This design was run with a modified .lib file in place of the original IHP SG13G2 PDK's. Gate delays, capacitances and power were changed (see the excerpt below), so these are not the results of the original IHP SG13G2. The PDK's .lef, .gds and wire RC files are unchanged.

## src/rtl/tff_pkg.sv

```systemverilog
// Shared definitions for the time flip-flop bank.
//   tff_state_e : per-channel FSM state (idle / write / read)
//   MODE_WRAP   : overflow wraps the counter to zero and raises carry
//   MODE_SAT    : overflow clamps the counter at all-ones and raises carry
package tff_pkg;

    typedef enum logic [1:0] {
        ST_IDLE  = 2'd0,
        ST_WRITE = 2'd1,
        ST_READ  = 2'd2
    } tff_state_e;

    localparam int unsigned MODE_WRAP = 0;
    localparam int unsigned MODE_SAT  = 1;

endpackage

```

## src/rtl/tff_chan.sv

```systemverilog
// Single time flip-flop channel: records an interval as the number of cycles
// 'we' is high, and replays it on a rising edge of 're' as an 'out' pulse of
// the same length followed by a one-cycle 'done'.
// Ports:
//   clk, rst : clock, asynchronous active-high reset
//   we       : write strobe (level), one count per cycle sampled high
//   re       : read strobe, rising edge starts replay
//   clr      : synchronous clear of count and carry (aborts a replay)
//   out      : registered replay pulse
//   done     : one-cycle pulse after a completed replay
//   carry    : sticky overflow flag
//   busy     : channel is in WRITE or READ
//   count    : held interval
module tff_chan
    import tff_pkg::*;
#(
    parameter int unsigned BITS     = 4,
    parameter int unsigned SATURATE = MODE_WRAP
) (
    input  logic            clk,
    input  logic            rst,
    input  logic            we,
    input  logic            re,
    input  logic            clr,
    output logic            out,
    output logic            done,
    output logic            carry,
    output logic            busy,
    output logic [BITS-1:0] count
);

    localparam logic [BITS-1:0] One = BITS'(1);

    tff_state_e      state_q, state_d;
    logic [BITS-1:0] count_q, count_d;
    logic            carry_q, carry_d;
    logic            out_q, out_d;
    logic            done_q, done_d;
    logic            re_q;

    logic            re_edge;
    logic            at_max;
    logic [BITS-1:0] count_inc;

    // re_q tracks re in every state, so an edge seen outside IDLE is lost
    assign re_edge = re & ~re_q;
    assign at_max  = &count_q;

    always_comb begin
        count_inc = count_q + One;
        if (at_max) begin
            count_inc = (SATURATE == MODE_SAT) ? count_q : '0;
        end
    end

    always_comb begin
        state_d = state_q;
        count_d = count_q;
        carry_d = carry_q;
        out_d   = 1'b0;
        done_d  = 1'b0;

        if (clr) begin
            count_d = '0;
            carry_d = 1'b0;
            // A write in progress keeps going from zero; a replay is abandoned
            state_d = (state_q == ST_WRITE && we) ? ST_WRITE : ST_IDLE;
        end else begin
            unique case (state_q)
                ST_IDLE: begin
                    if (we) begin
                        state_d = ST_WRITE;
                        count_d = count_inc;
                        if (at_max) carry_d = 1'b1;
                    end else if (re_edge) begin
                        if (count_q == '0) begin
                            // Empty interval: nothing to replay, finish at once
                            done_d  = 1'b1;
                            carry_d = 1'b0;
                        end else begin
                            state_d = ST_READ;
                            out_d   = 1'b1;
                        end
                    end
                end
                ST_WRITE: begin
                    if (we) begin
                        count_d = count_inc;
                        if (at_max) carry_d = 1'b1;
                    end else begin
                        state_d = ST_IDLE;
                    end
                end
                ST_READ: begin
                    // count_q is the number of out cycles still owed, including this one
                    count_d = count_q - One;
                    if (count_q == One) begin
                        state_d = ST_IDLE;
                        done_d  = 1'b1;
                        carry_d = 1'b0;
                    end else begin
                        out_d = 1'b1;
                    end
                end
                default: state_d = ST_IDLE;
            endcase
        end
    end

    always_ff @(posedge clk or posedge rst) begin
        if (rst) begin
            state_q <= ST_IDLE;
            count_q <= '0;
            carry_q <= 1'b0;
            out_q   <= 1'b0;
            done_q  <= 1'b0;
            re_q    <= 1'b0;
        end else begin
            state_q <= state_d;
            count_q <= count_d;
            carry_q <= carry_d;
            out_q   <= out_d;
            done_q  <= done_d;
            re_q    <= re;
        end
    end

    assign out   = out_q;
    assign done  = done_q;
    assign carry = carry_q;
    assign busy  = (state_q != ST_IDLE);
    assign count = count_q;

endmodule

```

## src/rtl/tff_bank.sv

```systemverilog
// Bank of independent time flip-flop channels sharing only clk and rst.
// Ports:
//   clk, rst : clock, asynchronous active-high reset
//   we/re/clr: per-channel write strobe, read strobe, clear
//   out/done : per-channel replay pulse and completion pulse
//   carry    : per-channel sticky overflow
//   busy     : per-channel activity flag
//   count    : packed held counts, channel i at [i*BITS +: BITS]
module tff_bank
    import tff_pkg::*;
#(
    parameter int unsigned BITS     = 4,
    parameter int unsigned CHANNELS = 4,
    parameter int unsigned SATURATE = MODE_WRAP
) (
    input  logic                     clk,
    input  logic                     rst,
    input  logic [CHANNELS-1:0]      we,
    input  logic [CHANNELS-1:0]      re,
    input  logic [CHANNELS-1:0]      clr,
    output logic [CHANNELS-1:0]      out,
    output logic [CHANNELS-1:0]      done,
    output logic [CHANNELS-1:0]      carry,
    output logic [CHANNELS-1:0]      busy,
    output logic [CHANNELS*BITS-1:0] count
);

    for (genvar g = 0; g < CHANNELS; g++) begin : g_chan
        tff_chan #(
            .BITS     (BITS),
            .SATURATE (SATURATE)
        ) u_chan (
            .clk   (clk),
            .rst   (rst),
            .we    (we[g]),
            .re    (re[g]),
            .clr   (clr[g]),
            .out   (out[g]),
            .done  (done[g]),
            .carry (carry[g]),
            .busy  (busy[g]),
            .count (count[g*BITS +: BITS])
        );
    end

endmodule

```

## config.mk

```make
export PLATFORM = ihp-sg13g2
export DESIGN_NAME = tff_bank
export DESIGN_NICKNAME = d
export VERILOG_FILES = /design/src/rtl/tff_pkg.sv /design/src/rtl/tff_chan.sv /design/src/rtl/tff_bank.sv
export SDC_FILE = /design/constraint.sdc
export NUM_CORES = 1
export LEC_CHECK = 0
export ABC_AREA = 1
export BUFFER_PORTS_ARGS = -buffer_cell sg13g2_buf_2
export CAP_MARGIN = 20
export CORE_UTILIZATION = 40
export CTS_BUF_LIST = sg13g2_buf_4
export DETAILED_ROUTE_END_ITERATION = 16
export LIB_FILES = /design/modified/sg13g2_stdcell_typ_1p20V_25C.lib
export PLACE_DENSITY = 0.63
export SLEW_MARGIN = 20
export SYNTH_ARGS = -nofsm -noshare
export SYNTH_HDL_FRONTEND = slang
export SYNTH_SLANG_ARGS = --single-unit
```

## constraint.sdc

```tcl
create_clock -name clk -period 0.8 [get_ports clk]
set_input_delay 0.16 -clock clk [delete_from_list [all_inputs] [get_ports clk]]
set_output_delay 0.16 -clock clk [all_outputs]
set_load 0.01 [all_outputs]
```

## ihp-sg13g2_excerpts/config.mk

```make
# Some lines of ihp-sg13g2/config.mk
# A value set with ?= is a default, which the design's own settings replace.
export DONT_USE_CELLS += \
sg13g2_lgcp_1 \
sg13g2_sighold \
sg13g2_slgcp_1 \
sg13g2_dfrbp_2
export CORE_MARGIN ?= 17.5
export PLACE_DENSITY ?= 0.65
export MIN_ROUTING_LAYER    ?= Metal2
export MAX_ROUTING_LAYER    ?= Metal5
```

## ihp-sg13g2_excerpts/tech.lef

```lef
# Some lines of ihp-sg13g2/lef/sg13g2_tech.lef
LAYER Metal1
  TYPE ROUTING ;
  DIRECTION HORIZONTAL ;
  PITCH 0.42 ;
  WIDTH 0.16 ;
END Metal1
LAYER Metal2
  TYPE ROUTING ;
  DIRECTION VERTICAL ;
  PITCH 0.48 ;
  WIDTH 0.20 ;
END Metal2
LAYER Metal3
  TYPE ROUTING ;
  DIRECTION HORIZONTAL ;
  PITCH 0.42 ;
  WIDTH 0.20 ;
END Metal3
LAYER Metal4
  TYPE ROUTING ;
  DIRECTION VERTICAL ;
  PITCH 0.48 ;
  WIDTH 0.20 ;
END Metal4
LAYER Metal5
  TYPE ROUTING ;
  DIRECTION HORIZONTAL ;
  PITCH 0.42 ;
  WIDTH 0.20 ;
END Metal5
# Some lines of ihp-sg13g2/lef/sg13g2_stdcell.lef
SITE CoreSite
  CLASS CORE ;
  SIZE 0.48 BY 3.78 ;
END CoreSite
```

## ihp-sg13g2_excerpts/setRC.tcl

```tcl
# Some lines of ihp-sg13g2/setRC.tcl
# Resistance in kohm and capacitance in pF, per um of wire. Final timing uses extracted values instead.
set_layer_rc -layer Metal2 -resistance 2.53519E-03 -capacitance 1.69121E-04
set_layer_rc -layer Metal3 -resistance 1.54329E-03 -capacitance 1.82832E-04
set_layer_rc -layer Metal4 -resistance 6.31424E-04 -capacitance 1.66454E-04
set_layer_rc -layer Metal5 -resistance 6.84051E-04 -capacitance 8.57431E-05
set_wire_rc -signal -resistance 2.07259E-03 -capacitance 1.73072E-04
set_wire_rc -clock -resistance 2.48603E-03 -capacitance 1.44812E-04
```

## ihp-sg13g2_excerpts/modified/cells.lib

```liberty
/* modified .lib: these are not the original PDK's values */
/* An excerpt, not the whole library; the values are the modified ones that the flow read. Cells:
   for some kinds of gate, the type with the most total area after synthesis of the first run. It
   also covers part of the worst setup path after layout of the first run. Some of that path's arcs
   have their delay table, with only the index points near the path's slews and loads. The other
   tables are samples, cut to their first index points. Other cells, attributes and tables are
   omitted. */
/* /design/modified/sg13g2_stdcell_typ_1p20V_25C.lib (modified) */
library (sg13g2_stdcell_typ_1p20V_25C) {
  delay_model : table_lookup;
  capacitive_load_unit (1,pf);
  leakage_power_unit : "1pW";
  time_unit : "1ns";
  voltage_unit : "1V";
  nom_voltage : 1.2;
  power_lut_template (POWER_7x7ds1) {
    variable_1 : input_transition_time;
    variable_2 : total_output_net_capacitance;
  }
  lu_table_template (TIMING_DELAY_7x7ds1) {
    variable_1 : input_net_transition;
    variable_2 : total_output_net_capacitance;
  }
  power_lut_template (passive_POWER_7x1ds1) {
    variable_1 : input_transition_time;
  }
  cell (sg13g2_a21oi_1) {
    area : 9.072;
    cell_leakage_power : 106.464;
    pin (Y) {
      direction : "output";
      function : "!((A1*A2)+B1)";
      timing () {
        related_pin : "A1";
        timing_sense : negative_unate;
        timing_type : combinational;
        cell_rise (TIMING_DELAY_7x7ds1) {
          index_1 ("0.0186, 0.0966");
          index_2 ("0.001, 0.0234");
          values ( \
            "0.0445647, 0.169768", \
            "0.0690154, 0.200604" \
          );
        }
      }
    }
    pin (A1) {
      direction : "input";
      capacitance : 0.00232072;
      rise_capacitance : 0.00229916;
      fall_capacitance : 0.00234228;
    }
    pin (A2) {
      direction : "input";
      capacitance : 0.00234811;
      rise_capacitance : 0.00238378;
      fall_capacitance : 0.00231243;
    }
    pin (B1) {
      direction : "input";
      capacitance : 0.00221628;
      rise_capacitance : 0.00227058;
      fall_capacitance : 0.002162;
    }
  }
  cell (sg13g2_and2_1) {
    area : 9.072;
    cell_leakage_power : 111.464;
    pin (X) {
      direction : "output";
      function : "(A*B)";
      timing () {
        related_pin : "A";
        timing_sense : positive_unate;
        timing_type : combinational;
        cell_rise (TIMING_DELAY_7x7ds1) {
          index_1 ("0.0186, 0.0966, 0.174");
          index_2 ("0.001, 0.0234");
          values ( \
            "0.0596677, 0.121574", \
            "0.0886385, 0.151421", \
            "0.10765, 0.171176" \
          );
        }
      }
    }
    pin (A) {
      direction : "input";
      capacitance : 0.00188149;
      rise_capacitance : 0.00188283;
      fall_capacitance : 0.00188015;
    }
    pin (B) {
      direction : "input";
      capacitance : 0.00187673;
      rise_capacitance : 0.00191623;
      fall_capacitance : 0.00183723;
    }
  }
  cell (sg13g2_buf_1) {
    area : 7.2576;
    cell_leakage_power : 65.087;
    pin (X) {
      direction : "output";
      function : "A";
      timing () {
        related_pin : "A";
        timing_sense : positive_unate;
        timing_type : combinational;
        cell_rise (TIMING_DELAY_7x7ds1) {
          index_1 ("0.0186, 0.0966");
          index_2 ("0.001, 0.0234");
          values ( \
            "0.0298205, 0.069189", \
            "0.0497846, 0.0895368" \
          );
        }
      }
    }
    pin (A) {
      direction : "input";
      capacitance : 0.00199178;
      rise_capacitance : 0.0020176;
      fall_capacitance : 0.00196596;
    }
  }
  cell (sg13g2_dfrbpq_1) {
    area : 48.9888;
    cell_leakage_power : 398.202;
    pin (Q) {
      direction : "output";
      function : "IQ";
      timing () {
        related_pin : "CLK";
        timing_sense : non_unate;
        timing_type : rising_edge;
        cell_rise (TIMING_DELAY_7x7ds1) {
          index_1 ("0.0186, 0.0966, 0.174");
          index_2 ("0.001, 0.0234, 0.039");
          values ( \
            "0.167254, 0.237065, 0.283413", \
            "0.207455, 0.277881, 0.324353", \
            "0.234921, 0.305218, 0.351678" \
          );
        }
      }
    }
    pin (CLK) {
      direction : "input";
      capacitance : 0.00210496;
      rise_capacitance : 0.00225671;
      fall_capacitance : 0.00192791;
      internal_power () {
        rise_power (passive_POWER_7x1ds1) {
          index_1 ("0.0186, 0.0966, 0.174");
          values ( \
            "0.00938978, 0.00906142, 0.00908386" \
          );
        }
      }
    }
    pin (D) {
      direction : "input";
      capacitance : 0.00107891;
      rise_capacitance : 0.00107124;
      fall_capacitance : 0.00108659;
    }
    pin (RESET_B) {
      direction : "input";
      capacitance : 0.00386586;
      rise_capacitance : 0.00387341;
      fall_capacitance : 0.00385957;
    }
    ff (IQ,IQN) {
      clear : "RESET_B'";
      clocked_on : "CLK";
      next_state : "D";
    }
  }
  cell (sg13g2_inv_1) {
    area : 5.4432;
    cell_leakage_power : 31.5016;
    pin (Y) {
      direction : "output";
      function : "!(A)";
      timing () {
        related_pin : "A";
        timing_sense : negative_unate;
        timing_type : combinational;
        cell_rise (TIMING_DELAY_7x7ds1) {
          index_1 ("0.0966, 0.174, 0.3294");
          index_2 ("0.001, 0.0234, 0.039");
          values ( \
            "0.0246967, 0.078975, 0.106852", \
            "0.0306648, 0.0998386, 0.130967", \
            "0.038099, 0.132114, 0.171377" \
          );
        }
      }
      internal_power () {
        related_pin : "A";
        rise_power (POWER_7x7ds1) {
          index_1 ("0.0186, 0.0966");
          index_2 ("0.001, 0.0234");
          values ( \
            "0.00147282, 0.00189395", \
            "0.00147238, 0.00165952" \
          );
        }
      }
    }
    pin (A) {
      direction : "input";
      capacitance : 0.00232263;
      rise_capacitance : 0.00236455;
      fall_capacitance : 0.00228073;
    }
  }
  cell (sg13g2_nand2_1) {
    area : 7.2576;
    cell_leakage_power : 61.7467;
    pin (Y) {
      direction : "output";
      function : "!(A*B)";
      timing () {
        related_pin : "A";
        timing_sense : negative_unate;
        timing_type : combinational;
        cell_rise (TIMING_DELAY_7x7ds1) {
          index_1 ("0.0186, 0.0966");
          index_2 ("0.001, 0.0234");
          values ( \
            "0.0131764, 0.050379", \
            "0.0253492, 0.0751175" \
          );
        }
      }
      timing () {
        related_pin : "B";
        timing_sense : negative_unate;
        timing_type : combinational;
        cell_rise (TIMING_DELAY_7x7ds1) {
          index_1 ("0.0186, 0.0966");
          index_2 ("0.001, 0.0234");
          values ( \
            "0.0153579, 0.0523375", \
            "0.0302972, 0.0774143" \
          );
        }
        cell_fall (TIMING_DELAY_7x7ds1) {
          index_1 ("0.0186, 0.0966");
          index_2 ("0.001, 0.0234");
          values ( \
            "0.0203353, 0.0743415", \
            "0.0346228, 0.0957348" \
          );
        }
      }
      internal_power () {
        related_pin : "B";
        rise_power (POWER_7x7ds1) {
          index_1 ("0.0186, 0.0966, 0.174");
          index_2 ("0.001, 0.0234, 0.039");
          values ( \
            "0.00166879, 0.00179501, 0.0017739", \
            "0.00153828, 0.00167855, 0.001683", \
            "0.00163781, 0.0016258, 0.00165754" \
          );
        }
      }
    }
    pin (A) {
      direction : "input";
      capacitance : 0.00297251;
      rise_capacitance : 0.00301547;
      fall_capacitance : 0.00292955;
    }
    pin (B) {
      direction : "input";
      capacitance : 0.00306746;
      rise_capacitance : 0.00318891;
      fall_capacitance : 0.00294601;
    }
  }
  cell (sg13g2_nor2_1) {
    area : 7.2576;
    cell_leakage_power : 67.168;
    pin (Y) {
      direction : "output";
      function : "!(A+B)";
      timing () {
        related_pin : "A";
        timing_sense : negative_unate;
        timing_type : combinational;
        cell_rise (TIMING_DELAY_7x7ds1) {
          index_1 ("0.0186, 0.0966, 0.174");
          index_2 ("0.001, 0.0234");
          values ( \
            "0.0385921, 0.159084", \
            "0.0603618, 0.187717", \
            "0.0721906, 0.2127" \
          );
        }
      }
    }
    pin (A) {
      direction : "input";
      capacitance : 0.00252376;
      rise_capacitance : 0.00250011;
      fall_capacitance : 0.00254742;
    }
    pin (B) {
      direction : "input";
      capacitance : 0.00242282;
      rise_capacitance : 0.002484;
      fall_capacitance : 0.00236163;
    }
  }
  cell (sg13g2_o21ai_1) {
    area : 9.072;
    cell_leakage_power : 96.2464;
    pin (Y) {
      direction : "output";
      function : "!((A1+A2)*B1)";
      timing () {
        related_pin : "A1";
        timing_sense : negative_unate;
        timing_type : combinational;
        cell_rise (TIMING_DELAY_7x7ds1) {
          index_1 ("0.0186, 0.0966");
          index_2 ("0.001, 0.0234");
          values ( \
            "0.0614942, 0.205737", \
            "0.0877204, 0.235549" \
          );
        }
      }
    }
    pin (A1) {
      direction : "input";
      capacitance : 0.00310183;
      rise_capacitance : 0.00318705;
      fall_capacitance : 0.00301661;
    }
    pin (A2) {
      direction : "input";
      capacitance : 0.00307335;
      rise_capacitance : 0.00324534;
      fall_capacitance : 0.00290137;
    }
    pin (B1) {
      direction : "input";
      capacitance : 0.00295286;
      rise_capacitance : 0.00303565;
      fall_capacitance : 0.00287007;
    }
  }
  cell (sg13g2_xnor2_1) {
    area : 14.5152;
    cell_leakage_power : 124.651;
    pin (Y) {
      direction : "output";
      function : "!(A^B)";
      timing () {
        related_pin : "A";
        timing_sense : non_unate;
        timing_type : combinational;
        cell_rise (TIMING_DELAY_7x7ds1) {
          index_1 ("0.0186, 0.0966");
          index_2 ("0.001, 0.0234, 0.039");
          values ( \
            "0.0353575, 0.12117, 0.179626", \
            "0.0532596, 0.142079, 0.200771" \
          );
        }
      }
    }
    pin (A) {
      direction : "input";
      capacitance : 0.0059591;
      rise_capacitance : 0.00599428;
      fall_capacitance : 0.00592392;
    }
    pin (B) {
      direction : "input";
      capacitance : 0.00539361;
      rise_capacitance : 0.00541619;
      fall_capacitance : 0.00537103;
    }
  }
}
```

(results with the modified .lib)
# After elaboration in Yosys (flattened, before gate mapping)
# Index checks and enable logic that the tools add are counted.
[op_classes] n_mux=128 n_reduce_logical=44 add_sub_neg=8 n_eq_ne=40 bitwise=8
[op_table] cell="two-way mux 1 bit" n=72
[op_table] cell="two-way mux 2 bit" n=24
[op_table] cell="two-way mux 4 bit" n=12
[op_table] cell="!= test 4 x 3 -> 1 bit, second input constant" n=8
[op_table] cell="case mux 4 bit (2 select lines)" n=4
[op_table] cell="AND reduction 4 bit" n=8
[op_table] cell="!= test 3 bit, second input constant" n=8
[op_table] cell="case mux 2 bit (3 select lines)" n=4
[op_table] cell="AND reduction 5 bit" n=4
[op_table] cell="adder 4 x 1 -> 4 bit, second input constant" n=4
[op_table] cell="== test 4 x 1 -> 1 bit, second input constant" n=4
[op_table] cell="zero test 4 bit" n=4
[op_table] cell="!= test 4 bit, second input constant" n=4
[op_table] cell="case mux 1 bit (2 select lines)" n=8
[op_table] cell="nonzero test 4 bit" n=4
[op_table] cell="subtractor 4 x 1 -> 4 bit, second input constant" n=4
[op_table] cell="!= test 3 x 1 -> 1 bit, second input constant" n=4
[op_table] cell="!= test 3 x 2 -> 1 bit, second input constant" n=4
[op_table] cell="case mux 1 bit (3 select lines)" n=4
[op_table] cell="nonzero test 3 bit" n=4
[op_table] cell="== test 2 x 1 -> 1 bit, second input constant" n=4
[op_table] cell="== test 2 bit, second input constant" n=4
[op_table] cell="zero test 2 bit" n=4
[op_table] cell="AND reduction 2 bit" n=4
[op_table] cell="5 further kinds" n=20
[totals] reg_bits=40 elab_cells=252

# Logic depth before layout (Yosys ltp)
# Gate-level depths: netlist of the first run.
[depth] word_depth=6 mapped_depth=10 ltp_nobuf=10

# By module
# From an unflattened synthesis of the first run, not the netlist that was laid out.
[hier_totals] hier_cells=342 hier_area_um2=4601.3
[by_module_without_submodules] module="tff_chan at g_chan[0].u_chan ..." cells_each=87 area_each_um2=1166.7 instances=3
[by_module_without_submodules] module="tff_chan at g_chan[2].u_chan" cells_each=81 area_each_um2=1101.3 instances=1

# Worst setup path after synthesis of the first run
# OpenSTA, ideal clock, no wires.
[synth_path] path_type="flip-flop to flip-flop" startpoint="register g_chan[0].u_chan.count_q[2]" endpoint="register g_chan[0].u_chan.carry_q" path_slack_ns=0.194 arrival_time_ns=0.483 stages_incl_launch_ff=9 setup_ns=0.123 required_time_ns=0.677 period_less_slack_ns=0.606 n_path_buf=0 cell_sequence="dfrbpq_1 > nor2_1 > nand2b_1 > nand2b_1 > nand2_1 > inv_1 > nand2_1 > nand2_1 > nand2_1"
[synth_between] elab_chain_len=5
[synth_lines] element="start, declared" line_no="tff_chan.sv:35" rtl="logic [BITS-1:0] count_q, count_d;"
[synth_lines] element="start signal, assigned" line_no="tff_chan.sv:120" rtl="count_q <= count_d;"
[synth_lines] element="AND reduction 4 bit" line_no="tff_chan.sv:47" rtl="assign at_max = &count_q;"
[synth_lines] element="two-way mux 1 bit"
[synth_lines] element="two-way mux 1 bit, on equally long branches"
[synth_lines] element="case mux 1 bit (3 select lines)"
[synth_lines] element="two-way mux 1 bit"
[synth_lines] element="end signal, assigned" line_no="tff_chan.sv:121" rtl="carry_q <= carry_d;"
[synth_lines] element="end, declared" line_no="tff_chan.sv:36" rtl="logic carry_q, carry_d;"
# Parallel ways exist; a longest one is shown, timed or not. The select of a mux whose other input is x is not followed.
# A chain may end at the register's enable or synchronous reset.

# Final worst setup path of the first run
[layout_path] startpoint="register g_chan[1].u_chan.state_q[1]" endpoint="register g_chan[1].u_chan.carry_q"
[layout_between] elab_chain_len=3
[layout_lines] element="start, declared" line_no="tff_chan.sv:34" rtl="tff_state_e state_q, state_d;"
[layout_lines] element="start signal, assigned" line_no="tff_chan.sv:119" rtl="state_q <= state_d;"
[layout_lines] element="== test 2 bit, or another cell as far along" line_no="tff_chan.sv:69" rtl="unique case (state_q)"
[layout_lines] element="!= test 3 x 2 -> 1 bit (no source line), or another cell as far along"
[layout_lines] element="AND reduction 5 bit (no source line) / two-way mux 1 bit (equally long branches)"
[layout_lines] element="end signal, assigned" line_no="tff_chan.sv:121"
[layout_lines] element="end, declared" line_no="tff_chan.sv:36"
# Parallel ways exist; a longest one is shown, timed or not.

# Cells and area after synthesis of the first run, for the excerpt's cell types
[synth_cell_usage] lib_cell="dfrbpq_1" n=40 total_area_um2=1959.6
[synth_cell_usage] lib_cell="nand2_1" n=107 total_area_um2=776.6
[synth_cell_usage] lib_cell="inv_1" n=66 total_area_um2=359.3
[synth_cell_usage] lib_cell="o21ai_1" n=13 total_area_um2=117.9
[synth_cell_usage] lib_cell="buf_1" n=16 total_area_um2=116.1
[synth_cell_usage] lib_cell="xnor2_1" n=4 total_area_um2=58.1
[synth_cell_usage] lib_cell="nor2_1" n=7 total_area_um2=50.8
[synth_cell_usage] lib_cell="a21oi_1" n=5 total_area_um2=45.4
[synth_cell_usage] lib_cell="and2_1" n=1 total_area_um2=9.1
[synth_cell_usage] lib_cell="other types (11)" n=99 total_area_um2=947.1
[synth_cell_usage] lib_cell="total" n=358 total_area_um2=4439.8

# Worst setup path after layout of the first run, arc by arc
# Loads are pin plus wire capacitance. Wire resistance can move a delay away from a plain table lookup.
[layout_launch] path_type="flip-flop to flip-flop" launch_clk_at_ns=0.1211
[layout_arcs] lib_cell="dfrbpq_1" pins="CLK to Q" edges="rise to rise" wire_delay_in_ns=0.0000 input_transition_ns=0.0237 fanout=5 output_load_pF=0.0217 cell_delay_ns=0.2343 t_out_ns=0.3554
[layout_arcs] lib_cell="inv_2" pins="A to Y" edges="rise to fall" wire_delay_in_ns=0.0002 input_transition_ns=0.1018 fanout=4 output_load_pF=0.0175 cell_delay_ns=0.0404 t_out_ns=0.3959
[layout_arcs] lib_cell="nand2_1" pins="A to Y" edges="fall to rise" wire_delay_in_ns=0.0001 input_transition_ns=0.0288 fanout=2 output_load_pF=0.0072 cell_delay_ns=0.0256 t_out_ns=0.4216
[layout_arcs] lib_cell="nand3_1" pins="B to Y" edges="rise to fall" wire_delay_in_ns=0.0000 input_transition_ns=0.0238 fanout=8 output_load_pF=0.0288 cell_delay_ns=0.1292 t_out_ns=0.5508
[layout_arcs] lib_cell="inv_1" pins="A to Y" edges="fall to rise" wire_delay_in_ns=0.0002 input_transition_ns=0.1458 fanout=2 output_load_pF=0.0080 cell_delay_ns=0.0482 t_out_ns=0.5992
[layout_arcs] lib_cell="nand2_1" pins="B to Y" edges="rise to fall" wire_delay_in_ns=0.0001 input_transition_ns=0.0379 fanout=2 output_load_pF=0.0083 cell_delay_ns=0.0420 t_out_ns=0.6412
[layout_arcs] lib_cell="nand2_1" pins="A to Y" edges="fall to rise" wire_delay_in_ns=0.0001 input_transition_ns=0.0337 fanout=1 output_load_pF=0.0047 cell_delay_ns=0.0221 t_out_ns=0.6634
[layout_arcs] lib_cell="nand2_1" pins="A to Y" edges="rise to fall" wire_delay_in_ns=0.0000 input_transition_ns=0.0185 fanout=1 output_load_pF=0.0034 cell_delay_ns=0.0232 t_out_ns=0.6866
[layout_arcs] lib_cell="nand2_1" pins="B to Y" edges="fall to rise" wire_delay_in_ns=0.0000 input_transition_ns=0.0205 fanout=1 output_load_pF=0.0016 cell_delay_ns=0.0168 t_out_ns=0.7034
[layout_path_end] arrival_time_ns=0.7034 required_time_ns=0.8038 path_slack_ns=0.1004

(results with the modified .lib)
==> results of run 1 <==
## area by class of cell
| cell class | count | area share, % |
|---|---|---|
| flip-flops and latches | 40 | 39.4 |
| multi-input cells | 227 | 38.5 |
| clock buffers | 9 | 2.63 |
| inverters | 74 | 8.83 |
| repair buffers | 59 | 10.6 |
## path summary, 6_finish.rpt
kind | slack (ns) | depth (start not counted) | to
max in group asynchronous | 0.38 | 4 | g_chan[2].u_chan.count[0]
min in group asynchronous | 0.26 | 2 | g_chan[0].u_chan.count[0]
hold reg to reg | 0.27 | 2 | g_chan[2].u_chan.carry
hold / removal | 0.11 | 1 | g_chan[2].u_chan.re_q
setup reg to reg | 0.10 | 8 | g_chan[1].u_chan.carry
setup / recovery | 0.10 | 8 | g_chan[1].u_chan.carry
## flip-flops by register name, indices dropped and copies added (netlist names)
signal / cells
g_chan.u_chan.re_q: 4
g_chan.u_chan.out: 4
g_chan.u_chan.count: 16
g_chan.u_chan.done: 4
g_chan.u_chan.state_q: 8
g_chan.u_chan.carry: 4
## cell usage after synthesis
master | n | share of area, %
a21oi_1 | 5 | 1.0
and2_1 | 1 | 0.20
buf_1 | 16 | 2.6
buf_2 | 1 | 0.20
dfrbpq_1 | 40 | 44
inv_1 | 66 | 8.1
inv_2 | 4 | 0.65
inv_4 | 3 | 0.74
inv_8 | 1 | 0.41
nand2_1 | 107 | 17
nand2_2 | 3 | 0.74
nand2b_1 | 20 | 4.1
nand3_1 | 53 | 11
nand3b_1 | 3 | 0.86
nand4_1 | 6 | 1.5
nor2_1 | 7 | 1.1
nor2_2 | 4 | 0.98
nor3_2 | 1 | 0.37
o21ai_1 | 13 | 2.7
xnor2_1 | 4 | 1.3
## report_power, final
part	total, uW	internal (uW)	switching, uW
Sequential	2510	2430	79.8
Combinational	613	240	373
Clock	786	397	389
Total	3910	3070	842
## cell usage in the layout (no fill, tap or decap), types with 3 or more instances in the layout
| cell | instances |
|---|---|
| inv_4 | 3 |
| nor2_2 | 4 |
| buf_1 | 11 |
| buf_2 | 47 |
| nand2b_1 | 20 |
| inv_1 | 66 |
| xnor2_1 | 4 |
| o21ai_1 | 13 |
| nand3b_1 | 3 |
| dfrbpq_1 | 40 |
| nand2_1 | 107 |
| a21oi_1 | 5 |
| nand2_2 | 3 |
| nand4_1 | 6 |
| buf_4 | 9 |
| inv_2 | 4 |
| nor2_1 | 7 |
| nand3_1 | 53 |
## cells by family (layout without fill, tap and decap cells)
logic type / after synthesis / after routing / share of synthesized area (%)
compound gates: 18 / 18 / 3.68
buf+inv: 91 / 142 / 12.7
xor+xnor: 4 / 4 / 1.31
simple gates: 205 / 205 / 38.2
flops: 40 / 40 / 44.1
## stage by stage
| stage | setup WS (ns) | utilization [%] | std cells | area (um^2) | hold WS (ns) |
|---|---|---|---|---|---|
| 2_1_floorplan | 0.116 | - | 358 | 4440 | 0.194 |
| 3_3_place_gp | 0.136 | 45.4 | 400 | 4840 | 0.233 |
| 3_5_place_dp | 0.106 | 45.4 | 400 | 4840 | 0.234 |
| 4_1_cts | 0.0980 | 46.6 | 409 | 4980 | 0.0980 |
| 5_1_grt | 0.0148 | 46.6 | 409 | 4980 | 0.0884 |
| 6_report | 0.100 | 46.6 | 409 | 4980 | 0.108 |
## worst max-delay path: stages, from the launching register on
cell and delay (ns):
dfrbpq_1 0.23, inv_2 0.04, nand2_1 0.03, nand3_1 0.13, inv_1 0.05, nand2_1 0.04
nand2_1 0.02, nand2_1 0.02, nand2_1 0.02
## layer usage
metal | GRT usage (%) | routed length [um] | vias to the layer above
Metal1 | - | - | 1222
Metal2 | 15.6 | 4350 | 938
Metal3 | 8.40 | 3190 | 23
Metal4 | 0 | 122 | 0
Metal5 | 0 | 0 | -
==> results.json, run 1 <==
{
  "status": "finished clean",
  "clock-sinks": 40,
  "grt_usage_pct": 5.79,
  "ir_drop_mv": 8.00,
  "max_freq_mhz": 1430,
  "initial_core_util_pct": 41.6,
  "synth-seq-cells": 40,
  "grt_pass1_vias": 2218,
  "diodes": 0,
  "grt_max_degree": 9,
  "required_ns": 0.80,
  "slew_viol_final": 0,
  "final.min_clock_period_ns": 0.700,
  "syn2layout_area_growth_pct": 12.1,
  "p_per_area_mw_per_mm2": 787,
  "yosysUniqueCellTypes": 20,
  "io_pins": 46,
  "path_class": "reg2reg",
  "drv_fanout": 0,
  "seq_area_mm2": 0.00196,
  "cts_resized": 0,
  "cts.path.max_buffers": 2,
  "drv_cap": 0,
  "relSlewSlack_pct": 94.0,
  "synthCells": 358,
  "wl_per_cell_um": 18.7,
  "reg2reg_from": "g_chan[1].u_chan.state_q[1]",
  "layout-drive-gt1-share_pct": 17.8,
  "drtAntennaViolNets": 0,
  "cts_tree": "built",
  "clk_pin_slew_worst_paths_ns": 0.02,
  "ys_seq_area_share_pct": 44.1,
  "avgSynthCellArea_um2": 12.4,
  "min_from": "re[2]",
  "crit_fanout": 8,
  "htreeDepth": 3,
  "n_fill_cell": 688,
  "hp-class": "in2reg",
  "synth_fp_nets": 372,
  "taps": 0,
  "drt-total-wl_mm": 7.67,
  "drt_iter0_markers": 209,
  "core-area_mm2": 0.0107,
  "std_cell_rows": 27,
  "cts-root-buf": "buf_4",
  "antenna_found_initial": 0,
  "crit_arrival_ns": 0.70,
  "die_h_um": 140,
  "power_uw": 3910,
  "hold_violations": 0,
  "clk_latency_ns": 0.12,
  "multi_input_area_mm2": 0.00192,
  "grt_first_pass_wirelength_mm": 13.0,
  "dr.pass1.iters": 4,
  "p_leak_uw": 0.352,
  "endpoint_kind": "flop",
  "yosys_warnings": 1,
  "drc": 0,
  "dieArea_mm2": 0.0197,
  "dp_hpwl_mm": 6.20,
  "rsz0062_at_grt": "false",
  "cts_setup_buffers": 0,
  "tns_ns": 0,
  "routed-via-count": 2183,
  "tightest_slew_ns": 0.151,
  "die_w_um": 140,
  "cts_buffers": 9,
  "gp_congestion": 0.471,
  "via_per_inst": 5.34,
  "min_period_over_period_pct": 87.5,
  "startpoint_type": "flop",
  "gr-total-overflow": 0,
  "clock_skew_ns": 0.00404,
  "syn_area_mm2": 0.00444,
  "finalNetCount": 425,
  "portBuffers": 45,
  "hold_buffers": 0,
  "finalSetupViolCount": 0,
  "critPathLaunch": "g_chan[1].u_chan.state_q[1]"
}
(Power assumes the default switching activity.)
==> run 2, diff against run 1 <==
--- a/config.mk
+++ b/config.mk
@@ -5,14 +5,13 @@
 export SDC_FILE = /design/constraint.sdc
 export NUM_CORES = 1
 export LEC_CHECK = 0
-export ABC_AREA = 1
 export BUFFER_PORTS_ARGS = -buffer_cell sg13g2_buf_2
 export CAP_MARGIN = 20
 export CORE_UTILIZATION = 40
 export CTS_BUF_LIST = sg13g2_buf_4
 export DETAILED_ROUTE_END_ITERATION = 16
 export LIB_FILES = /design/modified/sg13g2_stdcell_typ_1p20V_25C.lib
-export PLACE_DENSITY = 0.63
+export PLACE_DENSITY = 0.64
 export SLEW_MARGIN = 20
 export SYNTH_ARGS = -nofsm -noshare
 export SYNTH_HDL_FRONTEND = slang
(results with the modified .lib)
==> run 2 against run 1 <==
The run now ends with negative setup slack unresolved. Total power is 4.2% lower. Synthesized area is 8.5% lower. Sequential share of layout area is 1.2 points higher. Global-route usage hardly changed. Critical path depth is 4 lower. First-iteration DRC count is 47% lower. Fmax is 13% lower. Final cell count is 18% lower. Synthesized cell count is 30% lower.
==> results.json, run 2 <==
{
  "p_seq_share_pct": 65.1,
  "final.min_clock_period_ns": 0.800,
  "cpMaxStageDelayCell": "or4_1",
  "grt_max_degree": 9,
  "synth_fp_nets": 265,
  "tightest_slew_ns": 0.180,
  "initial_core_util_pct": 41.2,
  "required_ns": 0.77,
  "drt_iter0_markers": 110,
  "drtAntennaViolNets": 0,
  "hp-class": "in2reg",
  "drv_cap": 0,
  "ir_drop_mv": 7.47,
  "dieArea_mm2": 0.0184,
  "routed-via-count": 1899,
  "avgSynthCellArea_um2": 16.2,
  "yosys_warnings": 1,
  "drt-total-wl_mm": 7.57,
  "reg2reg_from": "g_chan[0].u_chan.count[1]",
  "drc": 0,
  "grt_first_pass_wirelength_mm": 12.0,
  "finalSetupViolCount": 1,
  "cts_tree": "built",
  "synth_flop_cell": "dfrbpq_1",
  "diodes": 0,
  "pwr-share-clk_pct": 22.1,
  "min_period_over_period_pct": 100,
  "finish.utilization_pct": 49.3,
  "antenna_found_initial": 0,
  "rsz0062_at_grt": "true",
  "p_comb_share_pct": 12.8,
  "min_to": "g_chan[1].u_chan.re_q",
  "endpoint_kind": "flop",
  "hold_depth": 1,
  "synth.top_cells.by_count": "dfrbpq_1 (40), buf_1 (23), nor2_1 (23)",
  "die_w_um": 136,
  "max_freq_mhz": 1250,
  "synthCells": 251,
  "yosysUniqueCellTypes": 29,
  "wl_metal3_mm": 3.28,
  "yosysMostFrequentCell": "dfrbpq_1",
  "routed-wl-metal4_um": 138,
  "p_leak_uw": 0.320,
  "worstRegToRegCells": 4,
  "finalNetCount": 345,
  "cts-root-buf": "buf_4",
  "io_pins": 46,
  "dr.pass1.iters": 4,
  "relSlewSlack_pct": 92.8,
  "r2r_slack_ns": -0.0003,
  "internal_power_uw": 3040,
  "violations": "negative setup slack",
  "portBuffers": 45,
  "wl_metal2_mm": 4.16,
  "stdcell_count": 335,
  "clock_skew_ns": 0.00346,
  "sw_frac_of_total_pct": 19.0,
  "core-area_mm2": 0.00986,
  "place_worst_setup_slack_ns": 0.00158,
  "synth.area.top_cells": "dfrbpq_1 (48%), buf_1 (4.1%), nor2_1 (4.1%)",
  "cts_buffers": 9,
  "startpoint_type": "flop",
  "netlist.area_leader.share_pct": 48.2,
  "wl_per_cell_um": 22.6,
  "status": "complete, but fails checks",
  "synth-seq-cells": 40,
  "ys_seq_area_share_pct": 48.2,
  "tns_ns": -0.000253,
  "power_switching_uw": 711,
  "dp_hpwl_mm": 5.79,
  "hold_buffers": 0,
  "min_from": "re[1]",
  "syn_area_mm2": 0.00406,
  "layout_common_cells": "buf_2 (49), buf_1 (44), dfrbpq_1 (32)",
  "layout-drive-gt1-share_pct": 24.2,
  "final_common_cell": "buf_2",
  "cts.path.max_buffers": 2,
  "clk_latency_ns": 0.12,
  "crit_arrival_ns": 0.77,
  "grt_pass1_vias": 2021,
  "clock-sinks": 40,
  "std_cell_rows": 26,
  "slowest_delay_ns": 0.20,
  "syn2layout_area_growth_pct": 19.6,
  "clk_pin_slew_worst_paths_ns": 0.03,
  "reg2reg_to": "g_chan[0].u_chan.carry",
  "p_per_area_mw_per_mm2": 771,
  "drv_fanout": 0,
  "taps": 0,
  "fin_ws_ns": -0.000253,
  "power_uw": 3750,
  "crit_chain": "or4_1 > nor4_2 > nor2_1 > a221oi_1",
  "dp_cells": 316,
  "gr-total-overflow": 0,
  "die_h_um": 136,
  "largest_reg_flops": 16,
  "path_class": "reg2reg",
  "htreeDepth": 3,
  "hold_violations": 0,
  "synth_largest_area_cell": "dfrbpq_1",
  "via_per_inst": 5.67,
  "slew_viol_final": 0,
  "crit_fanout": 3,
  "gp_congestion": 0.492,
  "grt_usage_pct": 5.81
}
## run 2: area by class of cell
type                       instances  area [um^2]
clock buffer                       9          131
clock inverter                     6         32.7
fill                             582         5000
inverter                          14         76.2
multi-input combinational        172         1870
sequential                        40         1970
timing repair buffer              94          778
## run 2: power by group through the flow
stage	logic, uW	clock network (uW)	registers [uW]
5_1_grt	541	951	2450
4_1_cts	472	875	2430
2_1_floorplan	288	0	2460
3_5_place_dp	469	0	2450
6_report	479	830	2440
3_3_place_gp	462	0	2450
## run 2: logic make-up (layout without fill, tap and decap cells)
group	after synthesis	after routing	share of synthesized area, %
simple gates	120	120	29.0
flops	40	40	48.2
xor+xnor	8	8	2.86
compound gates	37	37	9.33
buf+inv	39	123	7.46
mux	7	7	3.13
## run 2: worst max path at each step
| stage | from | end | slack, ns | cells past startpoint |
|---|---|---|---|---|
| final | g_chan[0].u_chan.count[1] | g_chan[0].u_chan.carry | -0.0003 | 4 |
| after global routing | g_chan[0].u_chan.state_q[0] | g_chan[0].u_chan.carry | -0.05 | 4 |
| after CTS | g_chan[0].u_chan.count[1] | g_chan[0].u_chan.carry | 0.002 | 4 |
| after detailed placement | g_chan[0].u_chan.state_q[0] | g_chan[0].u_chan.out | 0.002 | 5 |
| after global placement | g_chan[1].u_chan.state_q[1] | g_chan[1].u_chan.out | 0.03 | 5 |
| after floorplan | g_chan[0].u_chan.count[1] | g_chan[0].u_chan.carry | -0.02 | 5 |
## run 2: worst max-delay path: cells and delay by family, from the launching register on
kind | cells | cell delay (ns)
AND/OR/NAND/NOR | 3 | 0.34
flip-flops | 1 | 0.19
AO/OA/AOI/OAI | 1 | 0.11
## run 2: layer usage
metal   track usage (%)  vias up  share of wire, %
Metal1                -     1056                 -
Metal2             14.2      816                55
Metal3             9.51       27                43
Metal4           0.0767        0               1.8
Metal5                0        -                 0
## run 2: metrics by stage
stage / hold WS [ns] / area, um^2
final: 0.108 / 4860
after global routing: 0.0917 / 4860
after CTS: 0.0994 / 4760
after detailed placement: 0.235 / 4590
after global placement: 0.234 / 4590
after floorplan: 0.194 / 4080
## run 2: repair_timing
action / 4_1_cts / 5_1_grt
cloned: 0 / 0
hold endpoints to repair: 0 / 0
endpoints found under the setup margin: 1 / 19
setup buffers: 0 / 4
pin swaps: 1 / 5
resized for setup: 0 / 18
==> run 3, diff against run 2 <==
--- a/config.mk
+++ b/config.mk
@@ -7,11 +7,11 @@
 export LEC_CHECK = 0
 export BUFFER_PORTS_ARGS = -buffer_cell sg13g2_buf_2
 export CAP_MARGIN = 20
-export CORE_UTILIZATION = 40
+export CORE_UTILIZATION = 52
 export CTS_BUF_LIST = sg13g2_buf_4
 export DETAILED_ROUTE_END_ITERATION = 16
 export LIB_FILES = /design/modified/sg13g2_stdcell_typ_1p20V_25C.lib
-export PLACE_DENSITY = 0.64
+export PLACE_DENSITY = 0.8
 export SLEW_MARGIN = 20
 export SYNTH_ARGS = -nofsm -noshare
 export SYNTH_HDL_FRONTEND = slang
(results with the modified .lib)
==> run 3 against run 2 <==
The run still ends with negative setup slack unresolved. Via count increased by 2.7%. Setup slack got worse by 0.021 ns. Core utilization increased by 15 points. Clock skew decreased by 0.00068 ns. Hold slack improved by 0.0011 ns. Sequential share of layout area decreased by 0.16 points. Die area decreased by 17%. Non-clock buffer count increased by 4. Total power about the same. Register-to-register slack got worse by 0.02 ns. Clock power decreased by 0.7%. First-iteration DRC count decreased by 15%. Critical endpoint is now g_chan[2].u_chan.carry. Largest cell class unchanged.
==> results.json, run 3 (same netlist as run 2, synthesis figures left out) <==
{
  "drt_iter0_markers": 93,
  "routed-via-count": 1951,
  "final.min_clock_period_ns": 0.822,
  "layout_common_cells": "buf_2 (54), buf_1 (44), dfrbpq_1 (33)",
  "cts.path.max_buffers": 2,
  "cts-root-buf": "buf_4",
  "drv_cap": 0,
  "clock-sinks": 40,
  "slew_viol_final": 0,
  "hp-class": "in2reg",
  "rsz0062_at_grt": "true",
  "hold_buffers": 0,
  "fin_area_mm2": 0.00488,
  "dieArea_mm2": 0.0152,
  "cts_tree": "built",
  "htreeDepth": 3,
  "hold_depth": 1,
  "critPathBufInv": 0,
  "taps": 0,
  "portBuffers": 45,
  "core-area_mm2": 0.00764,
  "finalNetCount": 349,
  "grt_usage_pct": 6.72,
  "drtAntennaViolNets": 0,
  "die_w_um": 123,
  "status": "complete, but fails checks",
  "cpMaxStageDelayCell": "or4_1",
  "relSlewSlack_pct": 93.3,
  "worstRegToRegCells": 4,
  "critPathLaunch": "g_chan[2].u_chan.count[1]",
  "std_cell_rows": 23,
  "fin_ws_ns": -0.0217,
  "p_per_area_mw_per_mm2": 769,
  "syn2layout_area_growth_pct": 20.0,
  "min_period_over_period_pct": 103,
  "endpoint_kind": "flop",
  "max_freq_mhz": 1220,
  "startpoint_type": "flop",
  "place_worst_setup_slack_ns": -0.00555,
  "io_pins": 46,
  "r2r_slack_ns": -0.02,
  "path_class": "reg2reg",
  "die_h_um": 123,
  "min_from": "re[0]",
  "violations": "negative setup slack",
  "grt_max_degree": 9,
  "gr-total-overflow": 0,
  "antenna_found_initial": 0,
  "cp.depth": 4,
  "dp_hpwl_mm": 5.67,
  "final_common_cell": "buf_2",
  "grt_pass1_vias": 1913,
  "endpoint": "g_chan[2].u_chan.carry",
  "dr.pass1.iters": 4,
  "required_ns": 0.78,
  "via_per_inst": 5.76,
  "gp_congestion": 0.498,
  "drc": 0,
  "crit_chain": "or4_1 > nor4_2 > nor2_1 > a221oi_1",
  "clock_skew_ns": 0.00278,
  "wl_per_cell_um": 21.9,
  "finish.utilization_pct": 63.8,
  "reg2reg_from": "g_chan[2].u_chan.count[1]",
  "power_uw": 3750,
  "path_delay_family": "simple AND/OR/NAND/NOR gates",
  "clk_latency_ns": 0.12,
  "ir_drop_mv": 10.6,
  "clk_pin_slew_worst_paths_ns": 0.02,
  "slowest_delay_ns": 0.20,
  "tightest_slew_ns": 0.168,
  "drv_fanout": 0,
  "layout-drive-gt1-share_pct": 24.2,
  "reg2reg_to": "g_chan[2].u_chan.carry",
  "grt_first_pass_wirelength_mm": 11.6,
  "p_leak_uw": 0.182,
  "largest_reg_flops": 16,
  "place_area_mm2": 0.00458,
  "tns_ns": -0.0217,
  "initial_core_util_pct": 53.2,
  "crit_fanout": 2,
  "finalSetupViolCount": 1,
  "hold_violations": 0,
  "cts_buffers": 9,
  "crit_arrival_ns": 0.80,
  "diodes": 0,
  "drt-total-wl_mm": 7.42
}
[run 3: worst min path at each step]
stage	slack (ns)	endpoint
4_1_cts	0.10	g_chan[0].u_chan.re_q
3_3_place_gp	0.23	g_chan[1].u_chan.re_q
6_report	0.11	g_chan[0].u_chan.re_q
3_5_place_dp	0.24	g_chan[2].u_chan.re_q
5_1_grt	0.09	g_chan[0].u_chan.re_q
2_1_floorplan	0.19	g_chan[0].u_chan.re_q
[run 3: worst reg2reg max path, delay by kind of cell (launching register included)]
| kind | cells | stage delay (ns) |
|---|---|---|
| and+or+nand+nor | 3 | 0.36 |
| AOI/OAI and AO/OA | 1 | 0.12 |
| DFF | 1 | 0.19 |
[run 3: layout make-up]
| cell class | count | area, um^2 |
|---|---|---|
| inverter | 14 | 76.2 |
| fill | 393 | 2760 |
| clock buffer | 9 | 131 |
| sequential | 40 | 1970 |
| multi-input combinational | 172 | 1850 |
| clock inverter | 6 | 32.7 |
| timing repair buffer | 98 | 809 |
[run 3: per-stage QoR]
step,std cells,hold slack (ns)
floorplan,251,0.194
global placement,315,0.235
detailed placement,315,0.237
CTS,332,0.101
global route,339,0.0921
finish,339,0.109
[run 3: report_power, final]
group | internal [uW] | switching, uW
sequential | 2400 | 38.3
clock | 419 | 404
combinational | 221 | 266
total | 3040 | 709
[run 3: what timing repair did]
action / 4_1_cts / 5_1_grt
setup buffers: 2 / 7
resized for setup: 1 / 16
endpoints found under the setup margin: 3 / 13
pin swaps: 0 / 6
[run 3: layer usage]
layer   global-route usage [%]  vias to the layer above  wire (um)
Metal5                       0                        -          0
Metal4                  0.0308                        0        196
Metal3                    9.69                       37       3040
Metal2                    18.3                      850       4180
Metal1                       -                     1064          -
